**config.mk**
```make
export PLATFORM = ihp-sg13g2
export DESIGN_NAME = host_cmd_decoder
export DESIGN_NICKNAME = d
export VERILOG_FILES = /design/src/rtl/host_cmd_pkg.sv /design/src/rtl/host_dword_packer.sv /design/src/rtl/host_cmd_decoder.sv
export SDC_FILE = /design/constraint.sdc
export NUM_CORES = 1
export LEC_CHECK = 0
export BUFFER_PORTS_ARGS = -buffer_cell sg13g2_buf_2
export CELL_PAD_IN_SITES_DETAIL_PLACEMENT = 1
export CELL_PAD_IN_SITES_GLOBAL_PLACEMENT = 1
export CORE_MARGIN = 35
export CORE_UTILIZATION = 35
export CTS_BUF_LIST = sg13g2_buf_16
export CTS_CLUSTER_DIAMETER = 40
export DETAILED_ROUTE_END_ITERATION = 8
export GPL_ROUTABILITY_DRIVEN = 1
export GPL_TIMING_DRIVEN = 0
export PLACE_DENSITY = 0.69
export SLEW_MARGIN = 15
export SYNTH_ARGS = -nofsm -noshare
export SYNTH_HDL_FRONTEND = slang
export SYNTH_SLANG_ARGS = --single-unit
export TNS_END_PERCENT = 30
```
**constraint.sdc**
```tcl
create_clock -name clk_h -period 3.7 [get_ports clk_h]
set_input_delay 0.555 -clock clk_h [delete_from_list [all_inputs] [get_ports clk_h]]
set_output_delay 0.555 -clock clk_h [all_outputs]
set_load 0.02 [all_outputs]
```
**src/rtl/host_cmd_pkg.sv**
```systemverilog
// host_cmd_pkg: opcodes, per-opcode length table and FSM states
// shared by the host UART command decoder and its dword packer.
package host_cmd_pkg;

    localparam logic [7:0] SOF_DEFAULT  = 8'h55;

    localparam logic [7:0] OPC_WR_BLOCK = 8'h01;
    localparam logic [7:0] OPC_SET_TGT  = 8'h02;
    localparam logic [7:0] OPC_STATUS   = 8'h03;
    localparam logic [7:0] OPC_BREAK    = 8'h04;
    localparam logic [7:0] OPC_RECONFIG = 8'h05;

    typedef enum logic [2:0] {
        S_HUNT,
        S_OPC,
        S_LEN,
        S_PAY,
        S_CHK
    } state_t;

    function automatic logic opc_known(input logic [7:0] opc);
        return (opc >= OPC_WR_BLOCK) && (opc <= OPC_RECONFIG);
    endfunction

    // Only this many payload dwords is accepted for each opcode
    function automatic logic [7:0] req_len(input logic [7:0] opc);
        case (opc)
            OPC_WR_BLOCK: return 8'd20;
            OPC_SET_TGT:  return 8'd8;
            OPC_RECONFIG: return 8'd1;
            default:      return 8'd0;
        endcase
    endfunction

endpackage

```
**src/rtl/host_dword_packer.sv**
```systemverilog
// host_dword_packer: collects payload bytes LSB-first into 32-bit
// dwords and strobes each completed dword for one cycle.
module host_dword_packer (
    input  logic        clk,
    input  logic        rst,
    input  logic        clr,
    input  logic        byte_valid,
    input  logic [7:0]  byte_in,
    output logic        dword_en,
    output logic [31:0] dword
);

    logic [1:0]  lane;
    logic [23:0] sr;

    // Shift bytes in; the fourth byte completes the dword directly
    always_ff @(posedge clk or posedge rst) begin
        if (rst) begin
            lane     <= 2'd0;
            sr       <= 24'd0;
            dword_en <= 1'b0;
            dword    <= 32'd0;
        end else begin
            dword_en <= 1'b0;
            if (clr) begin
                lane <= 2'd0;
            end else if (byte_valid) begin
                lane <= lane + 2'd1;
                if (lane == 2'd3) begin
                    dword    <= {byte_in, sr};
                    dword_en <= 1'b1;
                end else begin
                    sr <= {byte_in, sr[23:8]};
                end
            end
        end
    end

endmodule

```
**src/rtl/host_cmd_decoder.sv**
```systemverilog
// host_cmd_decoder: frames host UART bytes into commands and dwords.
// Define HOST_CMD_CHKSUM_EN to require a trailing XOR checksum byte.
module host_cmd_decoder
    import host_cmd_pkg::*;
#(
    parameter int         TIMEOUT_CYC = 100000,
    parameter logic [7:0] SOF_BYTE    = SOF_DEFAULT,
    parameter int         MAX_DWORDS  = 63
) (
    input  logic        clk_h,
    input  logic        rst_h,
    input  logic [7:0]  rx_byte,
    input  logic        rx_valid,
    output logic        wr_block,
    output logic        set_target,
    output logic        status_go,
    output logic        host_break,
    output logic        go_reconfig,
    output logic [7:0]  hash_frequency,
    output logic        uart_cou_dword_en,
    output logic [31:0] data_from_host,
    output logic        link_rx_wr_cmplt,
    output logic        frame_err,
    output logic [7:0]  err_cnt
);

    state_t      state;
    logic [7:0]  opc;
    logic [9:0]  byte_cnt;
    logic [9:0]  last_idx;
    logic [7:0]  hash_tmp;
    logic [31:0] tmo_cnt;
    logic        tmo_hit;
    logic        len_bad;
    logic        cmplt_d1;
    logic        cmplt_d2;
    logic        err_req;
    logic        pack_clr;
    logic        pack_en;
`ifdef HOST_CMD_CHKSUM_EN
    logic [7:0]  chk;
`endif

    assign tmo_hit  = (state != S_HUNT) && !rx_valid
                   && (tmo_cnt == 32'(TIMEOUT_CYC - 1));
    assign len_bad  = (rx_byte != req_len(opc))
                   || ({24'd0, rx_byte} > 32'(MAX_DWORDS));
    assign pack_clr = rx_valid && (state == S_LEN);
    assign pack_en  = rx_valid && (state == S_PAY)
                   && (opc != OPC_RECONFIG);

    host_dword_packer u_packer (
        .clk        (clk_h),
        .rst        (rst_h),
        .clr        (pack_clr),
        .byte_valid (pack_en),
        .byte_in    (rx_byte),
        .dword_en   (uart_cou_dword_en),
        .dword      (data_from_host)
    );

    // Frame FSM; frame_err lags its cause by one cycle so it can never
    // land on the completion pulse of the frame just finished.
    always_ff @(posedge clk_h or posedge rst_h) begin
        if (rst_h) begin
            state            <= S_HUNT;
            opc              <= 8'd0;
            byte_cnt         <= 10'd0;
            last_idx         <= 10'd0;
            hash_tmp         <= 8'd0;
            tmo_cnt          <= 32'd0;
            cmplt_d1         <= 1'b0;
            cmplt_d2         <= 1'b0;
            err_req          <= 1'b0;
            wr_block         <= 1'b0;
            set_target       <= 1'b0;
            status_go        <= 1'b0;
            host_break       <= 1'b0;
            go_reconfig      <= 1'b0;
            hash_frequency   <= 8'h00;
            link_rx_wr_cmplt <= 1'b0;
            frame_err        <= 1'b0;
            err_cnt          <= 8'd0;
`ifdef HOST_CMD_CHKSUM_EN
            chk              <= 8'd0;
`endif
        end else begin
            wr_block         <= 1'b0;
            set_target       <= 1'b0;
            status_go        <= 1'b0;
            host_break       <= 1'b0;
            go_reconfig      <= 1'b0;
            cmplt_d1         <= 1'b0;
            cmplt_d2         <= cmplt_d1;
            link_rx_wr_cmplt <= cmplt_d2;
            err_req          <= 1'b0;
            frame_err        <= err_req;
            if (err_req && (err_cnt != 8'hFF))
                err_cnt <= err_cnt + 8'd1;

            if (rx_valid || (state == S_HUNT))
                tmo_cnt <= 32'd0;
            else
                tmo_cnt <= tmo_cnt + 32'd1;

            if (tmo_hit) begin
                err_req <= 1'b1;
                state   <= S_HUNT;
            end else if (rx_valid) begin
                unique case (state)
                    S_HUNT: begin
                        if (rx_byte == SOF_BYTE)
                            state <= S_OPC;
                    end
                    S_OPC: begin
                        if (opc_known(rx_byte)) begin
                            opc   <= rx_byte;
                            state <= S_LEN;
`ifdef HOST_CMD_CHKSUM_EN
                            chk   <= rx_byte;
`endif
                        end else begin
                            err_req <= 1'b1;
                            state   <= S_HUNT;
                        end
                    end
                    S_LEN: begin
                        if (len_bad) begin
                            err_req <= 1'b1;
                            state   <= S_HUNT;
                        end else begin
                            byte_cnt   <= 10'd0;
                            last_idx   <= {rx_byte, 2'b00} - 10'd1;
                            wr_block   <= (opc == OPC_WR_BLOCK);
                            set_target <= (opc == OPC_SET_TGT);
`ifdef HOST_CMD_CHKSUM_EN
                            chk        <= chk ^ rx_byte;
                            state      <= (rx_byte == 8'd0) ? S_CHK : S_PAY;
`else
                            status_go  <= (opc == OPC_STATUS);
                            host_break <= (opc == OPC_BREAK);
                            state      <= (rx_byte == 8'd0) ? S_HUNT : S_PAY;
`endif
                        end
                    end
                    S_PAY: begin
                        byte_cnt <= byte_cnt + 10'd1;
                        if (byte_cnt == 10'd0)
                            hash_tmp <= rx_byte;
`ifdef HOST_CMD_CHKSUM_EN
                        chk <= chk ^ rx_byte;
                        if (byte_cnt == last_idx)
                            state <= S_CHK;
`else
                        if (byte_cnt == last_idx) begin
                            if (opc == OPC_RECONFIG) begin
                                hash_frequency <= hash_tmp;
                                go_reconfig    <= 1'b1;
                            end else begin
                                cmplt_d1 <= 1'b1;
                            end
                            state <= S_HUNT;
                        end
`endif
                    end
                    S_CHK: begin
`ifdef HOST_CMD_CHKSUM_EN
                        if (rx_byte == chk) begin
                            case (opc)
                                OPC_STATUS: status_go  <= 1'b1;
                                OPC_BREAK:  host_break <= 1'b1;
                                OPC_RECONFIG: begin
                                    hash_frequency <= hash_tmp;
                                    go_reconfig    <= 1'b1;
                                end
                                default:    cmplt_d2   <= 1'b1;
                            endcase
                        end else begin
                            err_req <= 1'b1;
                        end
`endif
                        state <= S_HUNT;
                    end
                endcase
            end
        end
    end

endmodule

```
==> results of run 1 <==
[synthesized netlist by cell type]
cell | count | share of area
sg13g2_and4_1 | 7 | 0.0081
sg13g2_a21o_1 | 14 | 0.014
sg13g2_nand2b_1 | 14 | 0.010
sg13g2_buf_1 | 10 | 0.0058
sg13g2_o21ai_1 | 12 | 0.0087
sg13g2_and3_1 | 2 | 0.0020
sg13g2_nand3_1 | 17 | 0.012
sg13g2_nor3_1 | 13 | 0.0094
sg13g2_nor2_1 | 47 | 0.027
sg13g2_nor3_2 | 3 | 0.0039
sg13g2_a21oi_1 | 14 | 0.010
sg13g2_a221oi_1 | 2 | 0.0023
sg13g2_buf_2 | 16 | 0.012
sg13g2_nor4_1 | 16 | 0.014
sg13g2_nand2_1 | 32 | 0.019
sg13g2_dfrbpq_1 | 154 | 0.60
sg13g2_xnor2_1 | 31 | 0.036
sg13g2_a22oi_1 | 1 | 0.00087
sg13g2_and4_2 | 1 | 0.0013
sg13g2_nor2b_1 | 7 | 0.0051
sg13g2_or3_1 | 3 | 0.0030
sg13g2_xor2_1 | 16 | 0.019
sg13g2_buf_4 | 12 | 0.014
sg13g2_a21oi_2 | 1 | 0.0012
sg13g2_mux2_1 | 78 | 0.11
sg13g2_nand3b_1 | 3 | 0.0030
sg13g2_nand4_1 | 12 | 0.010
sg13g2_inv_1 | 21 | 0.0091
sg13g2_nor4_2 | 1 | 0.0017
sg13g2_buf_8 | 4 | 0.0075
sg13g2_or4_1 | 1 | 0.0012
sg13g2_or2_1 | 4 | 0.0029
sg13g2_nand2_2 | 1 | 0.00087
sg13g2_and2_1 | 15 | 0.011
[critical path, cell delays in order]
cell and delay (ps):
sg13g2_buf_2 60, sg13g2_buf_2 80, sg13g2_buf_1 250, sg13g2_or3_1 170
sg13g2_buf_1 130, sg13g2_nand3_1 130, sg13g2_nor4_1 200, sg13g2_buf_2 140
sg13g2_buf_1 180, sg13g2_mux2_1 200
[state kept, by name (all words and copies together), names as in the netlist, 9 cells and up]
name and flops:
byte_cnt 10, last_idx 9, tmo_cnt 32, u_packer.dword 32, u_packer.sr 24
[per-layer routing]
layer   share of wire  global-route usage  vias to the layer above
Metal5        0.00044                   0                        -
Metal4          0.014           0.0000625                        2
Metal3           0.44              0.0778                       48
Metal2           0.54               0.122                     2296
Metal1              -                   -                     2435
[cells by family after synthesis]
family,after synthesis,synth area share
xor+xnor,47,0.0544
mux,78,0.113
buf+inv,63,0.0479
simple gates,199,0.146
compound gates,44,0.0373
flops,154,0.602
[through the flow]
step                      setup TNS (ps)  setup WS, ps  cells  total power [mW]
after global placement            -93950          -660    646              2.33
after CTS                              0          1740    744              4.93
after global routing                   0          1580    744              5.01
final                                  0          1760    744              4.91
after floorplan                        0           314    585              2.31
after detailed placement               0          1440    689              2.32
[cell type report]
class | instances | area, sq um
clock inverters | 6 | 32.7
multi-input cells | 368 | 4390
inverters | 21 | 114
fillers | 2186 | 19400
repair buffers | 104 | 865
clock buffers | 49 | 2220
flip-flops and latches | 154 | 7540
plain buffers | 42 | 486
[power by group through the flow]
| stage | registers [mW] | logic, mW | clock network [mW] |
|---|---|---|---|
| floorplan | 2.28 | 0.0268 | 0 |
| global placement | 2.29 | 0.0444 | 0 |
| detailed placement | 2.27 | 0.0549 | 0 |
| CTS | 2.25 | 0.0551 | 2.62 |
| global route | 2.25 | 0.0596 | 2.71 |
| finish | 2.25 | 0.0536 | 2.60 |
[worst paths after layout]
check                           cells past startpoint            endpoint  slack (ps)
worst max-delay path                               10              opc[0]        1760
worst min-delay path                                0    link_rx_wr_cmplt         190
worst max register to register                     11  u_packer.dword[25]        1880
worst min register to register                      0    link_rx_wr_cmplt         190
max in group asynchronous                           7  u_packer.dword[21]        2110
min in group asynchronous                           4         tmo_cnt[30]         790
==> metrics.log, run 1 <==
INFO  metric run_status = complete, but fails checks
INFO  metric failed_checks = max-fanout violations
INFO  metric nNetsFinal = between 700 and 800
INFO  metric die_w = around 260 um
INFO  metric final_cell_mix = sg13g2_dfrbpq_1 (154), sg13g2_mux2_1 (78), sg13g2_buf_2 (77), sg13g2_buf_1 (53), sg13g2_buf_16 (49)
INFO  metric clkLatencyLatePin = 290 ps
INFO  metric worst_ep_required_time = 3860 ps
INFO  metric timing.max_cap.violations = 0
INFO  metric timing.hold.worst.class = reg2reg
INFO  metric yosysWarnings = 1
INFO  metric critPathMaxFanout = 8
INFO  metric power.switching = 0.723 mW
INFO  metric number_of_max_fanout_violations_in_the_final_report = 1
INFO  metric power.clock.fraction = 0.530
INFO  metric end_kind = flop
INFO  metric setup_fix_bufs_post_cts = 0
INFO  metric hold-worst-slack = 193 ps
INFO  metric diodes_inserted = 0
INFO  metric power.internal = 4.18 mW
INFO  metric grt-ovfl-total = 0
INFO  metric postRouteWirelength = approximately 25 mm
INFO  metric finalWorstPathRequiredPeriod = 1940 ps
INFO  metric final_util = 0.447
INFO  metric hold_violations = 0
INFO  metric height_of_the_chip = 259 um
INFO  metric core_area = between 30,000 and 40,000 sq um
INFO  metric path_class = in2reg
INFO  metric placement.io_buffers = 61
INFO  metric area_grow_syn2layout = 24.9%
INFO  metric numCtsBuffers = 49
INFO  metric floorplan.rows = 49
INFO  metric relSlewSlack = 0.846
INFO  metric initial_core_util = 0.358
INFO  metric well_tap_count = 0
INFO  metric worst-endpoint-arrival = 2100 ps
INFO  metric syn-cell-area = 12,500 sq um
INFO  metric ios = 67
INFO  metric routed-via-count = 4,781
INFO  metric pre_antenna_drt_iters = 4
INFO  metric fmax = 516 MHz
INFO  metric clock_tree.htree_level_count = 5
INFO  metric cts_tree = done
INFO  metric ant_nets = 0
INFO  metric p_sw_frac = 0.147
INFO  metric track_usage = 0.0488
INFO  metric postSynthRegisterBits = approximately 150
INFO  metric power_density = 313 nW/um^2
INFO  metric gp_congestion = 0.512
INFO  metric finish.instance_area = 15,700 sq um
INFO  metric numClockSinks = between 150 and 200
INFO  metric ys_seq_area_frac = 0.602
INFO  metric via_count_of_the_first_global_routing_pass = 5,218
INFO  metric finalClockSkew = 6.76 ps
INFO  metric detailed_place.area = around 13,000 sq um
INFO  metric routed_wire_length_per_instance = 33.3 um
INFO  metric worst_r2r_startpoint = state[0]
INFO  metric design.die.area = 67,200 sq um
INFO  metric cts.repair.resized = 0
INFO  metric final_layout_size_suffix_gt1_frac = 0.200
INFO  metric synth_cells = 585
INFO  metric syn_nets = between 500 and 600
INFO  metric ctsHoldBuffers = 0
INFO  metric postSynthAreaPerCell = 21.4 sq um
INFO  metric route.detailed.vias_per_inst = about 6.4
INFO  metric cts_buffer_depth = 3
INFO  metric clock-root-buffer = sg13g2_buf_16
INFO  metric timing_max_transition_violations_final = 0
INFO  metric place.detailed.hpwl = ~18 mm
INFO  metric layout_worst_path_cycle_share = 0.524
INFO  metric drt_iter0_markers = approximately 170
INFO  metric cp-startpoint = rx_byte[0]
INFO  metric grt_max_degree = 17
INFO  metric ir_worst_vdd = 5.13 mV
INFO  metric wl_metal4 = 358 um
INFO  metric synthDistinctLibCells = 34
INFO  metric grt_setup_unrepaired = false
INFO  metric wl_metal2 = 13.5 mm
INFO  metric antenna_found_initial = 0
INFO  metric metal3_wirelength = 10.9 mm
INFO  metric power.share.combinational = 0.011
INFO  metric static-leakage-power = ~1300 nW
INFO  metric remaining_drc_errors = 0
INFO  metric final_report_setup_violation_count = 0
INFO  metric min-delay-start = cmplt_d2
INFO  metric wire_length_of_the_first_global_routing_pass = 38.3 mm
INFO  metric path_clk_slew = 20 ps
INFO  metric worst_setup_path_start_kind = input port
INFO  metric power.share.sequential = 0.459
INFO  metric layout_commonest_cell = sg13g2_dfrbpq_1
INFO  metric worst_slew_pin_slew = 387 ps
Note: power is estimated with default switching activity, not from simulation.
==> run 2: changes to the inputs <==
--- a/config.mk
+++ b/config.mk
@@ -5,6 +5,7 @@
 export SDC_FILE = /design/constraint.sdc
 export NUM_CORES = 1
 export LEC_CHECK = 0
+export ABC_AREA = 1
 export BUFFER_PORTS_ARGS = -buffer_cell sg13g2_buf_2
 export CELL_PAD_IN_SITES_DETAIL_PLACEMENT = 1
 export CELL_PAD_IN_SITES_GLOBAL_PLACEMENT = 1
@@ -15,7 +16,7 @@
 export DETAILED_ROUTE_END_ITERATION = 8
 export GPL_ROUTABILITY_DRIVEN = 1
 export GPL_TIMING_DRIVEN = 0
-export PLACE_DENSITY = 0.69
+export PLACE_DENSITY = 0.71
 export SLEW_MARGIN = 15
 export SYNTH_ARGS = -nofsm -noshare
 export SYNTH_HDL_FRONTEND = slang
==> constraint.sdc (replaced) <==
create_clock -name clk_h -period 1.8 [get_ports clk_h]
set_input_delay 0.27 -clock clk_h [delete_from_list [all_inputs] [get_ports clk_h]]
set_output_delay 0.27 -clock clk_h [all_outputs]
set_load 0.02 [all_outputs]
==> run 2 against run 1 <==
The run ends with max-fanout violations, negative setup slack unresolved. Core utilization up 3.0 points. Largest power group is now sequential cells. Total power rose to 2.6 times the previous value. Critical endpoint is now tmo_cnt[30]. Worst setup slack worse by 2200 ps. First-iteration DRC count grew 36%. Register-to-register slack worse by 2300 ps.
==> metrics.log, run 2 <==
INFO  metric design.die.area = 65,700 sq um (-2.3%)
INFO  metric ios = 67 (unchanged)
INFO  metric finalClockSkew = 17.7 ps (+11.0 ps)
INFO  metric synth.most_common_cell = sg13g2_dfrbpq_1
INFO  metric fin_total_pwr = 12.7 mW (+160%)
INFO  metric post-route-worst-setup-slack = -398 ps (-2160 ps)
INFO  metric number_of_max_fanout_violations_in_the_final_report = 1 (unchanged)
INFO  metric final_report_setup_violation_count = 16 (+16)
INFO  metric initial_core_util = 0.360 (+0.00162)
INFO  metric floorplan.rows = 48 (-2.0%)
INFO  metric layout_worst_path_cycle_share = 1.22
INFO  metric route.detailed.vias_per_inst = 5.89 (-8.4%)
INFO  metric finalWorstPathRequiredPeriod = 2200 ps
INFO  metric grt_max_degree = 17 (unchanged)
INFO  metric dpl_worst_slack = -707 ps (-2150 ps)
INFO  metric clock-root-buffer = sg13g2_buf_16
INFO  metric yosys.area.top_type_share = 0.621 (+0.0192)
INFO  metric critPathMaxFanout = 5 (-3)
INFO  metric diodes_inserted = 0 (unchanged)
INFO  metric postSynthAreaPerCell = 17.0 sq um (-20%)
INFO  metric post_synth_main_area_contributors = sg13g2_dfrbpq_1 (62%), sg13g2_nor2_1 (6.1%), sg13g2_inv_1 (5.0%)
INFO  metric synthDistinctLibCells = 25 (-26%)
INFO  metric r2r_cells = 18 (+7)
INFO  metric hold_violations = 0 (unchanged)
INFO  metric remaining_drc_errors = 0 (unchanged)
INFO  metric relSlewSlack = 0.897 (+0.0511)
INFO  metric timing_max_transition_violations_final = 0 (unchanged)
INFO  metric timing.hold.worst.class = in2reg
INFO  metric antenna_found_initial = 0 (unchanged)
INFO  metric nNetsFinal = 950 (+26%)
INFO  metric wire_length_of_the_first_global_routing_pass = 42.0 mm (+9.5%)
INFO  metric cp-startpoint = tmo_cnt[0]
INFO  metric layout_top_registers = tmo_cnt x32, u_packer.dword x32, u_packer.sr x24
INFO  metric layout_commonest_cell = sg13g2_dfrbpq_1
INFO  metric final_layout_size_suffix_gt1_frac = 0.210 (+0.00970)
INFO  metric worst_ep_required_time = 1950 ps (-1910 ps)
INFO  metric ir_worst_vdd = 10.3 mV (+100%)
INFO  metric syn-cell-area = 12,200 sq um (-3.1%)
INFO  metric destination_of_the_critical_timing_path = tmo_cnt[30]
INFO  metric via_count_of_the_first_global_routing_pass = 6,067 (+16%)
INFO  metric layout.cells.non_filler = 943 (+27%)
INFO  metric grt-ovfl-total = 0 (unchanged)
INFO  metric well_tap_count = 0 (unchanged)
INFO  metric routed-via-count = 5,552 (+16%)
INFO  metric min-delay-start = rx_byte[3]
INFO  metric run_status = complete, but fails checks
INFO  metric worst_r2r_startpoint = tmo_cnt[0]
INFO  metric track_usage = 0.0552 (+0.00636)
INFO  metric reg2reg_to = tmo_cnt[30]
INFO  metric height_of_the_chip = 256 um (-1.1%)
INFO  metric worst_setup_path_start_kind = flop
INFO  metric ctsHoldBuffers = 0 (unchanged)
INFO  metric area_grow_syn2layout = 32.6%
INFO  metric ys_top_cells_by_count = sg13g2_dfrbpq_1 (154), sg13g2_inv_1 (112), sg13g2_nor2_1 (102)
INFO  metric place.detailed.hpwl = 19.4 mm (+6.2%)
INFO  metric setup_tns = -4740 ps (-4740 ps)
INFO  metric power_density = 786 nW/um^2 (+150%)
INFO  metric cts_buffer_depth = 3 (unchanged)
INFO  metric path_clk_slew = 20 ps (about the same)
INFO  metric routed_wire_length_per_instance = 29.1 um (-13%)
INFO  metric worst-endpoint-arrival = 2350 ps (+250 ps)
INFO  metric postRouteWirelength = 27.4 mm (+11%)
INFO  metric gp_congestion = 0.508 (-0.78%)
INFO  metric pre_antenna_drt_iters = 4 (unchanged)
INFO  metric clkLatencyLatePin = 290 ps (about the same)
INFO  metric path_class = reg2reg
INFO  metric drt_iter0_markers = 229 (+36%)
INFO  metric worst_slew_pin_slew = 259 ps (-128 ps)
INFO  metric timing.max_cap.violations = 0 (unchanged)
INFO  metric synthFlopType = sg13g2_dfrbpq_1
INFO  metric final_cell_mix = sg13g2_dfrbpq_1 (153), sg13g2_inv_1 (110), sg13g2_buf_1 (99), sg13g2_nor2_1 (89), sg13g2_buf_2 (85)
INFO  metric static-leakage-power = 1140 nW (-11%)
INFO  metric grt_setup_unrepaired = true
INFO  metric clock_tree.htree_level_count = 5 (unchanged)
INFO  metric numClockSinks = 154 (unchanged)
INFO  metric syn_nets = 724 (+21%)
INFO  metric numCtsBuffers = 49 (unchanged)
INFO  metric cts_tree = done
INFO  metric end_kind = flop
INFO  metric hold-worst-slack = 155 ps (-37.7 ps)
INFO  metric ant_nets = 0 (unchanged)
INFO  metric postSynthRegisterBits = 154 (unchanged)
INFO  metric die_w = 256 um (-1.1%)
INFO  metric synth_cells = 713 (+22%)
INFO  metric yosysWarnings = 1 (unchanged)
INFO  metric synthDominantAreaCellType = sg13g2_dfrbpq_1
INFO  metric ys_seq_area_frac = 0.621 (+0.0192)
INFO  metric failed_checks = max-fanout violations, negative setup slack
INFO  metric place_inst = 826 (+20%)
INFO  metric core_area = 33,800 sq um (-3.5%)
INFO  metric placement.io_buffers = 66 (+8.2%)
INFO  metric fmax = 455 MHz
INFO  metric r2r_slack = -400 ps (-2280 ps)
[run 2: cell types whose count changed after synthesis, sizes merged, moves of 20 or more]
cell,previous run,this run
a21oi,15,48
nor2,47,103
xnor2,31,11
mux2,78,9
inv,21,112
nor3,16,45
nand2,33,81
o21ai,12,58
buf,42,18
[run 2: repair_timing]
action	in CTS	in global routing
setup buffers	88	28
gates resized for setup	26	49
pin swaps	19	24
endpoints found under the setup margin	65	77
[run 2: where the power goes]
part           internal (mW)  switching [mW]
Sequential              5.67           0.300
Combinational          0.523           0.839
Clock                   3.95            1.38
Total                   10.1            2.52
[run 2: layout make-up]
| cell class | instances | area, sq um |
|---|---|---|
| Buffer | 18 | 131 |
| Clock buffer | 49 | 2220 |
| Clock inverter | 6 | 32.7 |
| Fill cell | 2231 | 17700 |
| Inverter | 112 | 639 |
| Multi-Input combinational cell | 429 | 4010 |
| Sequential cell | 154 | 7550 |
| Timing Repair Buffer | 175 | 1530 |
[run 2: critical path, stage by stage (launching register included)]
cell and delay, ps:
sg13g2_dfrbpq_2 190, sg13g2_nand2_2 70, sg13g2_nor3_2 100, sg13g2_nand4_1 110, sg13g2_buf_2 110, sg13g2_nor3_2 90
sg13g2_nand4_1 170, sg13g2_buf_2 130, sg13g2_nor3_2 100, sg13g2_buf_1 100, sg13g2_nand4_1 120, sg13g2_nor3_2 110
sg13g2_nand4_1 120, sg13g2_buf_2 110, sg13g2_nor3_2 150, sg13g2_nand3_1 140, sg13g2_buf_1 100, sg13g2_inv_1 30
sg13g2_nor3_1 30
[run 2: worst min-delay path by stage]
stage | endpoint | slack [ps] | cells after the start
2_1_floorplan | cmplt_d2 | 180 | 0
3_3_place_gp | cmplt_d2 | 190 | 0
3_5_place_dp | link_rx_wr_cmplt | 190 | 0
4_1_cts | u_packer.sr[19] | 120 | 3
5_1_grt | u_packer.sr[19] | 110 | 3
6_report | u_packer.sr[19] | 160 | 3
[run 2: cells by family after synthesis]
kind of cell	synth area share
AO/OA/AOI/OAI	0.0860
multiplexers	0.0134
AND/OR/NAND/NOR	0.203
buffers and inverters	0.0609
XOR/XNOR	0.0155
flip-flops	0.621
[run 2: per-stage QoR]
step	util	area, sq um
2_1_floorplan	-	12200
3_3_place_gp	0.377	12800
3_5_place_dp	0.388	13100
4_1_cts	0.468	15800
5_1_grt	0.477	16100
6_report	0.477	16100
[run 2: routing by layer]
metal	GRT usage	part of all wire	vias to the layer above	wire length, um
Metal5	0	0.00011	-	3
Metal4	0.000652	0.012	2	325
Metal3	0.0869	0.43	56	11800
Metal2	0.138	0.56	2585	15200
Metal1	-	-	2909	-
==> run 3: changes to the inputs <==
--- a/config.mk
+++ b/config.mk
@@ -7,16 +7,17 @@
 export LEC_CHECK = 0
 export ABC_AREA = 1
 export BUFFER_PORTS_ARGS = -buffer_cell sg13g2_buf_2
+export CAP_MARGIN = 0
 export CELL_PAD_IN_SITES_DETAIL_PLACEMENT = 1
 export CELL_PAD_IN_SITES_GLOBAL_PLACEMENT = 1
 export CORE_MARGIN = 35
-export CORE_UTILIZATION = 35
+export CORE_UTILIZATION = 47
 export CTS_BUF_LIST = sg13g2_buf_16
 export CTS_CLUSTER_DIAMETER = 40
 export DETAILED_ROUTE_END_ITERATION = 8
 export GPL_ROUTABILITY_DRIVEN = 1
 export GPL_TIMING_DRIVEN = 0
-export PLACE_DENSITY = 0.71
+export PLACE_DENSITY = 0.89
 export SLEW_MARGIN = 15
 export SYNTH_ARGS = -nofsm -noshare
 export SYNTH_HDL_FRONTEND = slang
==> run 3 against run 2 <==
The flow still finishes with violations (max-fanout violations, negative setup slack). Wire length is 37% higher. Core utilization rose by 17 points. Critical path depth unchanged. Final cell count decreased by 0.11%. Die area is 19% lower. Global-route usage increased by 3.3 points. Total power rose by 3.3%. Largest cell class unchanged.
==> metrics.log, run 3 (synthesized netlist as in run 2, its figures left out) <==
INFO  metric run_status = complete, but fails checks
INFO  metric failed_checks = max-fanout violations, negative setup slack
INFO  metric final_cell_mix = sg13g2_dfrbpq_1 (152), sg13g2_buf_1 (107), sg13g2_inv_1 (106), sg13g2_nor2_1 (82), sg13g2_buf_2 (82)
INFO  metric worst_slew_pin_slew = 387 ps (+128 ps)
INFO  metric grt-ovfl-total = 0 (unchanged)
INFO  metric antenna_found_initial = 0 (unchanged)
INFO  metric floorplan.rows = 41 (-15%)
INFO  metric layout_worst_path_cycle_share = 1.25 (+0.0338)
INFO  metric height_of_the_chip = 231 um (-10%)
INFO  metric path_class = reg2reg
INFO  metric final_layout_size_suffix_gt1_frac = 0.225 (+0.0151)
INFO  metric numClockSinks = 154 (unchanged)
INFO  metric ant_nets = 0 (unchanged)
INFO  metric route.detailed.vias_per_inst = 6.96 (+18%)
INFO  metric die_w = 231 um (-10%)
INFO  metric power.switching = 2.92 mW (+16%)
INFO  metric cts_buffer_depth = 3 (unchanged)
INFO  metric power_density = 812 nW/um^2 (+3.4%)
INFO  metric worst-endpoint-arrival = 2420 ps (+70 ps)
INFO  metric finish.instance_area = 16,100 sq um (about the same)
INFO  metric gp_congestion = 0.512 (+0.73%)
INFO  metric core_area = 24,800 sq um (-26%)
INFO  metric via_count_of_the_first_global_routing_pass = 6,542 (+7.8%)
INFO  metric timing.max_cap.violations = 0 (unchanged)
INFO  metric design.die.area = 53,300 sq um (-19%)
INFO  metric nNetsFinal = 949 (-0.11%)
INFO  metric cpPeakStageDelay = 190 ps (about the same)
INFO  metric crit_family = simple AND/OR/NAND/NOR gates
INFO  metric clkLatencyLatePin = 300 ps (about the same)
INFO  metric placement.io_buffers = 66 (unchanged)
INFO  metric track_usage = 0.0879 (+0.0327)
INFO  metric layout_top_registers = tmo_cnt x32, u_packer.dword x32, u_packer.sr x24
INFO  metric ir_worst_vdd = 10.2 mV (-1.5%)
INFO  metric worst_setup_path_start_kind = flop
INFO  metric worst-path-buf-inv = 4 (-2)
INFO  metric relSlewSlack = 0.846 (-0.0509)
INFO  metric pre_antenna_drt_iters = 5 (+1)
INFO  metric power.share.sequential = 0.463 (-0.009)
INFO  metric remaining_drc_errors = 0 (unchanged)
INFO  metric routed-via-count = 6,553 (+18%)
INFO  metric finalClockSkew = 15.1 ps (-2.66 ps)
INFO  metric place.detailed.hpwl = 20.2 mm (+4.2%)
INFO  metric crit_chain = nand2_2, nor3_2, nand4_1, buf_2, nor3_2, nand4_1, buf_2, nor3_2, nand4_1, nor3_2, nand4_1, buf_2, nor3_2, buf_2, nand2_2, nor2_2, nor2_2, nor2b_1
INFO  metric layout_commonest_cell = sg13g2_dfrbpq_1
INFO  metric clock_tree.htree_level_count = 5 (unchanged)
INFO  metric p_sw_frac = 0.223 (+0.0247)
INFO  metric detailed_place.area = 13,100 sq um (unchanged)
INFO  metric area_grow_syn2layout = 32.5% (about the same)
INFO  metric dpl_worst_slack = -711 ps (-4.23 ps)
INFO  metric cts_tree = done
INFO  metric ios = 67 (unchanged)
INFO  metric finalWorstPathRequiredPeriod = 2260 ps (+60.8 ps)
INFO  metric wire_length_of_the_first_global_routing_pass = 53.8 mm (+28%)
INFO  metric path_clk_slew = 20 ps (about the same)
INFO  metric power.clock.fraction = 0.418 (-0.002)
INFO  metric power.share.combinational = 0.118 (+0.010)
INFO  metric final_report_setup_violation_count = 15 (-1)
INFO  metric numCtsBuffers = 49 (unchanged)
INFO  metric drt_iter0_markers = 545 (+140%)
INFO  metric diodes_inserted = 0 (unchanged)
INFO  metric critPathMaxFanout = 3 (-2)
INFO  metric postRouteWirelength = 37.6 mm (+37%)
INFO  metric setup_tns = -4570 ps (+168 ps)
INFO  metric clock-root-buffer = sg13g2_buf_16
INFO  metric post-route-worst-setup-slack = -459 ps (-60.8 ps)
INFO  metric fmax = 443 MHz (-2.7%)
INFO  metric hold_violations = 0 (unchanged)
INFO  metric timing_max_transition_violations_final = 0 (unchanged)
INFO  metric timing.critical_path.slowest_stage_cell = sg13g2_dfrbpq_2
INFO  metric number_of_max_fanout_violations_in_the_final_report = 1 (unchanged)
INFO  metric static-leakage-power = 567 nW (-50%)
INFO  metric routed_wire_length_per_instance = 39.9 um (+37%)
INFO  metric grt_max_degree = 17 (unchanged)
INFO  metric fin_total_pwr = 13.1 mW (+3.3%)
INFO  metric timing.hold.worst.class = in2reg
INFO  metric cpMostUsedCell = sg13g2_nor3_2
INFO  metric initial_core_util = 0.489 (+0.129)
INFO  metric grt_setup_unrepaired = true
INFO  metric end_kind = flop
INFO  metric worst_ep_required_time = 1960 ps (about the same)
INFO  metric hold-worst-slack = 176 ps (+20.6 ps)
INFO  metric well_tap_count = 0 (unchanged)
INFO  metric power.internal = 10.2 mW (+0.10%)
-- run 3: layout make-up --
class / instances / area [sq um]
fill: 1508 / 8750
sequential: 154 / 7550
multi-input combinational: 429 / 4080
clock buffer: 49 / 2220
timing repair buffer: 174 / 1440
inverter: 112 / 642
buffer: 18 / 131
clock inverter: 6 / 32.7
-- run 3: what timing repair did --
| item | CTS | global route |
|---|---|---|
| resized for setup | 19 | 64 |
| cloned | 0 | 0 |
| hold buffers | 0 | 0 |
| pin swaps | 19 | 27 |
| endpoints found under the setup margin | 84 | 120 |
| setup buffers | 70 | 39 |
-- run 3: path summary, 6_finish.rpt --
| path | from | cells past startpoint | slack (ps) | end |
|---|---|---|---|---|
| min in group asynchronous | rst_h | 3 | 380 | tmo_cnt[31] |
| worst min register to register | cmplt_d2 | 0 | 200 | link_rx_wr_cmplt |
| worst max-delay path | tmo_cnt[0] | 18 | -460 | tmo_cnt[29] |
| worst max register to register | tmo_cnt[0] | 18 | -460 | tmo_cnt[29] |
| max in group asynchronous | rst_h | 6 | 730 | opc[3] |
| worst min-delay path | rx_byte[3] | 3 | 180 | u_packer.sr[19] |
-- run 3: power by group through the flow --
| stage | registers [mW] | logic, mW | clock network [mW] |
|---|---|---|---|
| floorplan | 6.15 | 0.572 | 0 |
| global placement | 5.97 | 1.29 | 0 |
| detailed placement | 6.01 | 1.39 | 0 |
| CTS | 6.04 | 1.50 | 5.44 |
| global route | 6.11 | 1.69 | 5.63 |
| finish | 6.06 | 1.55 | 5.47 |
-- run 3: through the flow --
step            util  std cells
3_5_place_dp   0.527        826
3_3_place_gp   0.513        779
6_report       0.648        942
5_1_grt        0.648        942
4_1_cts        0.641        950
2_1_floorplan      -        713
-- run 3: metal layers --
metal / wire length, um / part of all wire / track usage
Metal5: 0 / 0 / 0
Metal4: 3080 / 0.082 / 0.00760
Metal2: 21100 / 0.56 / 0.246
Metal3: 13400 / 0.36 / 0.113
-- run 3: tightest hold or removal path: stages --
cell	delay (ps)
sg13g2_buf_2	70
sg13g2_nand2_1	40
sg13g2_o21ai_1	50
